## src/rtl/cordic_job_arbiter.sv

```systemverilog
// Round-robin arbiter sharing one CORDIC core between NUM_REQ requesters, one job in flight.
// Define CORDIC_ARB_STATS_EN to add saturating counters stat_jobs and stat_timeouts.
module cordic_job_arbiter #(
  parameter int unsigned NUM_REQ        = 2,
  parameter int unsigned FIXED_WIDTH    = 16,
  parameter int unsigned SHIFT_W        = 4,
  parameter int unsigned TIMEOUT_CYCLES = 64,
  localparam int unsigned IdW           = (NUM_REQ > 1) ? $clog2(NUM_REQ) : 1
) (
  input  logic                           clk,
  input  logic                           rst,
  input  logic [NUM_REQ-1:0]             req_valid,
  output logic [NUM_REQ-1:0]             req_ready,
  input  logic [2*NUM_REQ-1:0]           req_mode,
  input  logic [NUM_REQ-1:0]             req_rot,
  input  logic [SHIFT_W*NUM_REQ-1:0]     req_shift,
  input  logic [FIXED_WIDTH*NUM_REQ-1:0] req_a,
  input  logic [FIXED_WIDTH*NUM_REQ-1:0] req_b,
  output logic                           cor_start,
  output logic [1:0]                     cor_mode,
  output logic                           cor_rot,
  output logic [SHIFT_W-1:0]             cor_shift,
  output logic [FIXED_WIDTH-1:0]         cor_a,
  output logic [FIXED_WIDTH-1:0]         cor_b,
  input  logic [FIXED_WIDTH-1:0]         cor_out1,
  input  logic [FIXED_WIDTH-1:0]         cor_out2,
  input  logic                           cor_done,
  output logic                           rsp_valid,
  input  logic                           rsp_ready,
  output logic [IdW-1:0]                 rsp_id,
  output logic [FIXED_WIDTH-1:0]         rsp_out1,
  output logic [FIXED_WIDTH-1:0]         rsp_out2,
  output logic [1:0]                     rsp_err,
  output logic                           irq
`ifdef CORDIC_ARB_STATS_EN
  ,
  output logic [31:0]                    stat_jobs,
  output logic [15:0]                    stat_timeouts
`endif
);

  localparam int unsigned CandW = IdW + 1;
  localparam logic [CandW-1:0] NumReqC = CandW'(NUM_REQ);
  localparam int unsigned WdW = (TIMEOUT_CYCLES > 1) ? $clog2(TIMEOUT_CYCLES) : 1;
  localparam logic [WdW-1:0] WdLimit = WdW'(TIMEOUT_CYCLES - 1);

  typedef enum logic [1:0] {StIdle, StIssue, StBusy, StResp} state_e;

  state_e           state_q;
  logic [IdW-1:0]   rr_ptr_q;
  logic [WdW-1:0]   wd_q;

  logic [CandW-1:0]       cand;
  logic [IdW-1:0]         grant_idx;
  logic                   grant_found;
  logic [IdW-1:0]         next_ptr;
  logic [1:0]             sel_mode;
  logic                   sel_rot;
  logic [SHIFT_W-1:0]     sel_shift;
  logic [FIXED_WIDTH-1:0] sel_a;
  logic [FIXED_WIDTH-1:0] sel_b;

  // First valid requester at or after rr_ptr, wrapping around.
  always_comb begin
    grant_found = 1'b0;
    grant_idx   = '0;
    cand        = '0;
    for (int unsigned i = 0; i < NUM_REQ; i++) begin
      cand = {1'b0, rr_ptr_q} + CandW'(i);
      if (cand >= NumReqC) cand = cand - NumReqC;
      if (!grant_found && req_valid[cand[IdW-1:0]]) begin
        grant_found = 1'b1;
        grant_idx   = cand[IdW-1:0];
      end
    end
  end

  always_comb begin
    sel_mode  = '0;
    sel_rot   = 1'b0;
    sel_shift = '0;
    sel_a     = '0;
    sel_b     = '0;
    for (int unsigned i = 0; i < NUM_REQ; i++) begin
      if (grant_idx == IdW'(i)) begin
        sel_mode  = req_mode[2*i +: 2];
        sel_rot   = req_rot[i];
        sel_shift = req_shift[SHIFT_W*i +: SHIFT_W];
        sel_a     = req_a[FIXED_WIDTH*i +: FIXED_WIDTH];
        sel_b     = req_b[FIXED_WIDTH*i +: FIXED_WIDTH];
      end
    end
  end

  assign next_ptr = (grant_idx == IdW'(NUM_REQ - 1)) ? '0 : grant_idx + IdW'(1);

  always_comb begin
    req_ready = '0;
    if (state_q == StIdle && grant_found) req_ready[grant_idx] = 1'b1;
  end

  always_ff @(posedge clk) begin
    if (rst) begin
      state_q   <= StIdle;
      rr_ptr_q  <= '0;
      wd_q      <= '0;
      cor_start <= 1'b0;
      cor_mode  <= '0;
      cor_rot   <= 1'b0;
      cor_shift <= '0;
      cor_a     <= '0;
      cor_b     <= '0;
      rsp_valid <= 1'b0;
      rsp_id    <= '0;
      rsp_out1  <= '0;
      rsp_out2  <= '0;
      rsp_err   <= '0;
      irq       <= 1'b0;
    end else begin
      cor_start <= 1'b0;
      irq       <= 1'b0;
      unique case (state_q)
        StIdle: begin
          if (grant_found) begin
            rr_ptr_q  <= next_ptr;
            rsp_id    <= grant_idx;
            cor_mode  <= sel_mode;
            cor_rot   <= sel_rot;
            cor_shift <= sel_shift;
            cor_a     <= sel_a;
            cor_b     <= sel_b;
            if (sel_mode == 2'd3) begin
              // Reserved mode never reaches the core.
              rsp_err   <= 2'd2;
              rsp_out1  <= '0;
              rsp_out2  <= '0;
              rsp_valid <= 1'b1;
              irq       <= 1'b1;
              state_q   <= StResp;
            end else begin
              cor_start <= 1'b1;
              state_q   <= StIssue;
            end
          end
        end
        StIssue: begin
          wd_q    <= '0;
          state_q <= StBusy;
        end
        StBusy: begin
          if (cor_done) begin
            rsp_out1  <= cor_out1;
            rsp_out2  <= cor_out2;
            rsp_err   <= 2'd0;
            rsp_valid <= 1'b1;
            irq       <= 1'b1;
            state_q   <= StResp;
          end else if (wd_q == WdLimit) begin
            rsp_out1  <= '0;
            rsp_out2  <= '0;
            rsp_err   <= 2'd1;
            rsp_valid <= 1'b1;
            irq       <= 1'b1;
            state_q   <= StResp;
          end else begin
            wd_q <= wd_q + WdW'(1);
          end
        end
        StResp: begin
          if (rsp_ready) begin
            rsp_valid <= 1'b0;
            state_q   <= StIdle;
          end
        end
        default: state_q <= StIdle;
      endcase
    end
  end

`ifdef CORDIC_ARB_STATS_EN
  always_ff @(posedge clk) begin
    if (rst) begin
      stat_jobs     <= '0;
      stat_timeouts <= '0;
    end else if (rsp_valid && rsp_ready) begin
      if (rsp_err == 2'd0 && stat_jobs != '1) stat_jobs <= stat_jobs + 32'd1;
      if (rsp_err == 2'd1 && stat_timeouts != '1) stat_timeouts <= stat_timeouts + 16'd1;
    end
  end
`endif

endmodule
```

## config.mk

```make
export PLATFORM = ihp-sg13g2
export DESIGN_NAME = cordic_job_arbiter
export DESIGN_NICKNAME = d
export VERILOG_FILES = /design/src/rtl/cordic_job_arbiter.sv
export SDC_FILE = /design/constraint.sdc
export NUM_CORES = 1
export LEC_CHECK = 0
export BUFFER_PORTS_ARGS = -buffer_cell sg13g2_buf_2
export CAP_MARGIN = 20
export CORE_MARGIN = 35
export CORE_UTILIZATION = 52
export DETAILED_ROUTE_END_ITERATION = 16
export GPL_ROUTABILITY_DRIVEN = 0
export GPL_TIMING_DRIVEN = 0
export PLACE_DENSITY_LB_ADDON = 0.2
export SYNTH_ARGS = -nofsm -noshare
export SYNTH_HDL_FRONTEND = slang
export SYNTH_SLANG_ARGS = --single-unit
export TNS_END_PERCENT = 50
```

## constraint.sdc

```tcl
create_clock -name clk -period 3.5 [get_ports clk]
set_input_delay 0 -clock clk [delete_from_list [all_inputs] [get_ports clk]]
set_output_delay 0 -clock clk [all_outputs]
set_load 0.01 [all_outputs]
```

# == After elaboration in Yosys (flattened, before gate mapping) ==
# Cells that the tools add are included.
# totals
register_bits,86
latch_bits,0
mem_bits_rw,0
rom_bits,0
input_bits,116
output_inout_bits,79
wordCells,105
mem_count,0
# op_classes
add_sub_neg,5
multipliers,0
div_mod_pow,0
order_cmp,6
eq_ne,11
shifts,0
n_mux,52
bitwise,2
reduce_logical,14
# ops
operator,n
$mux W16,7
$pmux W16 S2,2
$mux W1,23
$mux W2,11
$mux W6,2
$pmux W6 S2,1
$ne A2 B2 Y1 const B,4
$pmux W2 S4,1
$add A6 B1 Y6 const B,1
$eq A2 B2 Y1 const B,3
$eq A6 B6 Y1 const B,1
$lt A1 B2 Y1 const B,3
$reduce_and A3 Y1,2
$reduce_and A5 Y1,1
$mux W4,1
$pmux W2 S2,1
$reduce_and A4 Y1,1
$reduce_bool A2 Y1,2
$logic_and A1 B1 Y1,3
$ne A3 B3 Y1 const B,1
$pmux W1 S3,1
$reduce_bool A3 Y1,1
$reduce_or A3 Y1,1
$add A1 B1 Y2 const B,1
other kinds (13),15

# == Logic depth before layout (Yosys ltp) ==
# logic_depth
word_depth,13
depth_mapped,8
mapped_depth_nobuf,5

# == Least setup slack after synthesis ==
# No wires, ideal clock.
# synth_timing
path_kind,reg2reg
startpoint,register wd_q[2]
endpoint,register rsp_out1[0]
setup_time_ps,119
arrival_time_ps,1002
required_time_ps,3381
slack_ps,2379
stages_incl_launch_ff,7
path_buffers,1
synth_period_minus_slack_ps,1121
path_cell_list,dfrbpq_1 -> nand4_1 -> o21ai_1 -> and2_1 -> nor3_2 -> buf_8 -> a21o_1
# synth_between
elab_chain_len,3
# synth_lines
element,line_no,rtl
"start, declared",51,logic [WdW-1:0] wd_q;
"start signal, assigned",166,wd_q <= wd_q + WdW'(1);
$eq A6 B6 Y1,158,end else if (wd_q == WdLimit) begin
$ne A3 B3 Y1 (no line),--,
$reduce_and A4 Y1 (no line),--,
"end signal, assigned",152,rsp_out1 <= cor_out1;
"end, declared",31,"output logic [FIXED_WIDTH-1:0] rsp_out1,"
# Every way passes these cells.
# A chain may end at the register's enable or synchronous reset.

# == Worst setup path in the final report ==
# layout_timing
startpoint,register state_q[0]
endpoint,register cor_a[1]
# layout_between
elab_chain_len,2
# layout_lines
element,line_no,rtl
"start, declared",49,state_e state_q;
"start signal, assigned",104,state_q <= StIdle;
"start signal, assigned",139,state_q <= StResp;
"start signal, assigned",142,state_q <= StIssue;
$logic_not A2 Y1,122,unique case (state_q)
$reduce_and A2 Y1 (no line),--,
"end signal, assigned",130,cor_a <= sel_a;
"end, declared",23,"output logic [FIXED_WIDTH-1:0] cor_a,"
# Every way passes these cells.

==> impl_metrics.py <==
metrics = {
    "route": {
        "detail-route-antenna-nets": 0,
        "dr.pass1.iters": 5,
        "post_drt_wl_per_cell_um": 38.12,
        "viasPerCell": 6.246,
        "drc_errors": 0,
        "drt_first_iter_violations": 581,
        "wl_um": 31140,
        "vias": 5103,
    },
    "global_routing": {
        "grt_util_metal3_pct": 14.85,
        "grt_pass1_wl_um": 43730,
        "grt_use_metal2_pct": 32.37,
        "grt_antenna_before_repair": 0,
        "grt_pass1_vias": 4976,
        "grt_max_degree": 17,
        "grt-ovfl-total": 0,
        "busiest_layer": "Metal2",
        "grtUsagemetal4_pct": 2.692,
        "track_usage_pct": 11.93,
    },
    "sta": {
        "fin_setup_tns_ns": 0,
        "final-hold-violation-count": 0,
        "rsz0062_at_grt": "false",
        "relSlewSlack_pct": 81.84,
        "skew_ns": 0.003488,
        "slew_violations": 0,
        "setup_viol": 0,
        "drv_fanout": 1,
        "finalCritPeriodShare_pct": 65.16,
        "fmax_ghz": 0.4385,
        "tightest_slew_ns": 0.4553,
        "worst_slack_ns": 1.219,
        "period_minus_slack_ns": 2.281,
        "fin_hold_ws_ns": 0.1331,
    },
    "finish": {
        "final_common_cell": "buf_2",
        "area_growth_syn_to_layout_pct": 70.30,
        "mostFrequentLayoutCells": "buf_2, dlygate4sd3_1, dfrbpq_1, tiehi, a21oi_1",
        "drive_gt1_share_pct": 27.29,
        "final_cell_area_um2": 11860,
        "multi_input_area_um2": 2406,
        "n_antenna_cell": 0,
        "layout.nets": 925,
        "seqCellArea_um2": 4213,
        "num-fill-cells": 264,
    },
    "setup_path": {
        "crit_fanout": 8,
        "critPathArrivalTime_ns": 2.50,
        "max_stage_delay_ns": 0.39,
        "crit_family": "buffers and inverters",
        "endpoint_kind": "register",
        "worstSetupStartpointType": "register",
        "crit_top_cell": "buf_1",
        "r2r_setup_slack_ns": 1.22,
        "crit_type": "reg -> reg",
        "critPathSlowestCell": "dlygate4sd3_1",
        "path_buf_inv": 7,
        "path_cells": "buf_8 -> buf_1 -> nor2_1 -> nand2_1 -> a21oi_1 -> buf_2 -> buf_1 -> buf_1 -> buf_1 -> nand2_1 -> a21oi_1 -> dlygate4sd3_1",
        "crit_required_ns": 3.72,
    },
    "logic_synthesis": {
        "yosysUniqueCellTypes": 25,
        "synth-compound-area-share_pct": 19.70,
        "synth.cell_area_um2": 6965,
        "yosys_warnings": 1,
        "yosys.area_share.simple_pct": 14.20,
        "synth_comb_area_leader": "compound AO/OA/AOI/OAI gates",
        "synth_xor_area_share_pct": 0.6253,
        "syn_avg_cell_area_um2": 18.83,
        "synth-seq-cells": 86,
        "synth_mux_area_share_pct": 0,
        "syn_inst": 370,
        "yosysSeqAreaShare_pct": 60.50,
    },
    "floorplanning": {
        "row_count": 29,
        "start_util_pct": 54.93,
        "design.portCount": 195,
        "tap_cells": 0,
        "die_h_um": 185.7,
        "die_area_um2": 34500,
        "die_w_um": 185.7,
        "core_area_um2": 12680,
    },
    "power_and_ir_drop": {
        "clkPwrFrac_pct": 24.7,
        "internal_power_mw": 2.023,
        "ir_drop_mv": 3.396,
        "leakage_nw": 190.3,
        "switching_share_pct": 21.27,
        "p_comb_share_pct": 18.5,
        "power_frac_seq_pct": 56.9,
        "p_switching_mw": 0.5466,
        "power.density_nw_per_um2": 216.6,
        "power_mw": 2.570,
    },
    "job": {
        "max_cap_violations": 0,
    },
    "cts": {
        "path_clk_slew_ns": 0.04,
        "clockBufferDepth": 2,
        "cts_tree": "done",
        "cts_buffers": 17,
        "clk_latency_ns": 0.34,
        "cts-root-buf": "buf_4",
        "cts_setup_buffers": 0,
        "numClockSinks": 86,
        "htree_levels": 4,
    },
    "placed_design": {
        "post-place-ws_ns": 1.673,
        "placed_area_um2": 9522,
        "numPortBuffers": 193,
        "place_hpwl_um": 17990,
    },
    "hold_path": {
        "hp-class": "in -> reg",
    },
    "outcome": {
        "status": "finished with violations",
        "violations": "max-fanout violations",
    },
}
## power by group through the flow
stage | combinational, mW | sequential (mW) | clock, mW
global route | 0.503 | 1.46 | 0.675
finish | 0.475 | 1.46 | 0.634
detailed placement | 0.318 | 1.47 | 0
floorplan | 0.142 | 1.48 | 0
CTS | 0.428 | 1.45 | 0.622
global placement | 0.294 | 1.46 | 0
## flip-flops by register name, summed over array words and instances, names as in the netlist, 2 cells and up
signal     flops
state_q        2
cor_b         16
rsp_out1      16
rsp_err        2
cor_mode       2
cor_a         16
rsp_out2      16
wd_q           6
cor_shift      4
## tightest hold or removal path: stages
cell and delay [ns]:
buf_2 0.10, nand4_1 0.09, a21oi_2 0.11, a21oi_1 0.09
nor2_1 0.04
## layer usage
metal | wire, um | part of all wire, %
Metal2 | 16010 | 51
Metal3 | 11140 | 36
Metal4 | 3986 | 13
Metal5 | 3 | 0.0096
## worst paths after layout
check / startpoint / to / depth (start not counted)
worst min register to register: rsp_out1[13] / rsp_out1[13] / 1
worst max register to register: state_q[0] / cor_a[1] / 12
worst max-delay path: state_q[0] / cor_a[1] / 12
worst min-delay path: req_valid[1] / rsp_err[1] / 5
## cell families (layout without fill, tap and decap cells)
family / count (synthesis) / count (layout)
DFF: 86 / 86
buffers and inverters: 32 / 394
AOI/OAI and AO/OA: 130 / 130
xor gates and xnor gates: 3 / 3
and+or+nand+nor: 118 / 118
other: 1 / 86
## per-stage QoR
stage,utilization [%],instances
final,93.55,817
after floorplan,-,455
after global routing,93.55,817
after CTS,93.55,817
after detailed placement,75.09,674
after global placement,73.60,648
## repair_timing
| action | in CTS | in global routing |
|---|---|---|
| hold buffers | 116 | 0 |
| hold endpoints to repair | 82 | 0 |
| resized for setup | 0 | 0 |
## layout make-up
type                            count  share of cell area (%)
Clock buffer                       17                   3.304
Inverter                            5                  0.2294
Buffer                             27                   2.631
Clock inverter                     10                  0.4589
Timing Repair Buffer              335                   32.32
Tie cell                           86                   5.262
Sequential cell                    86                   35.52
Multi-Input combinational cell    251                   20.28
## synthesized netlist by cell type
library cell | count | area (um^2)
a21o_1 | 32 | 406.4
a21oi_1 | 50 | 453.6
a21oi_2 | 1 | 14.52
a221oi_1 | 1 | 14.52
a22oi_1 | 37 | 401.4
and2_1 | 36 | 326.6
buf_1 | 17 | 123.4
buf_2 | 2 | 18.14
buf_4 | 2 | 29.03
buf_8 | 6 | 141.5
dfrbpq_1 | 86 | 4213
inv_1 | 5 | 27.22
nand2_1 | 45 | 326.6
nand2b_1 | 4 | 36.29
nand3_1 | 3 | 27.22
nand4_1 | 2 | 21.77
nor2_1 | 11 | 79.83
nor2_2 | 1 | 10.89
nor2b_1 | 3 | 27.22
nor3_1 | 8 | 72.58
nor3_2 | 1 | 16.33
nor4_1 | 4 | 43.55
o21ai_1 | 9 | 81.65
tiehi | 1 | 7.258
xnor2_1 | 3 | 43.55
No activity file was read; power rests on OpenSTA's default activity.
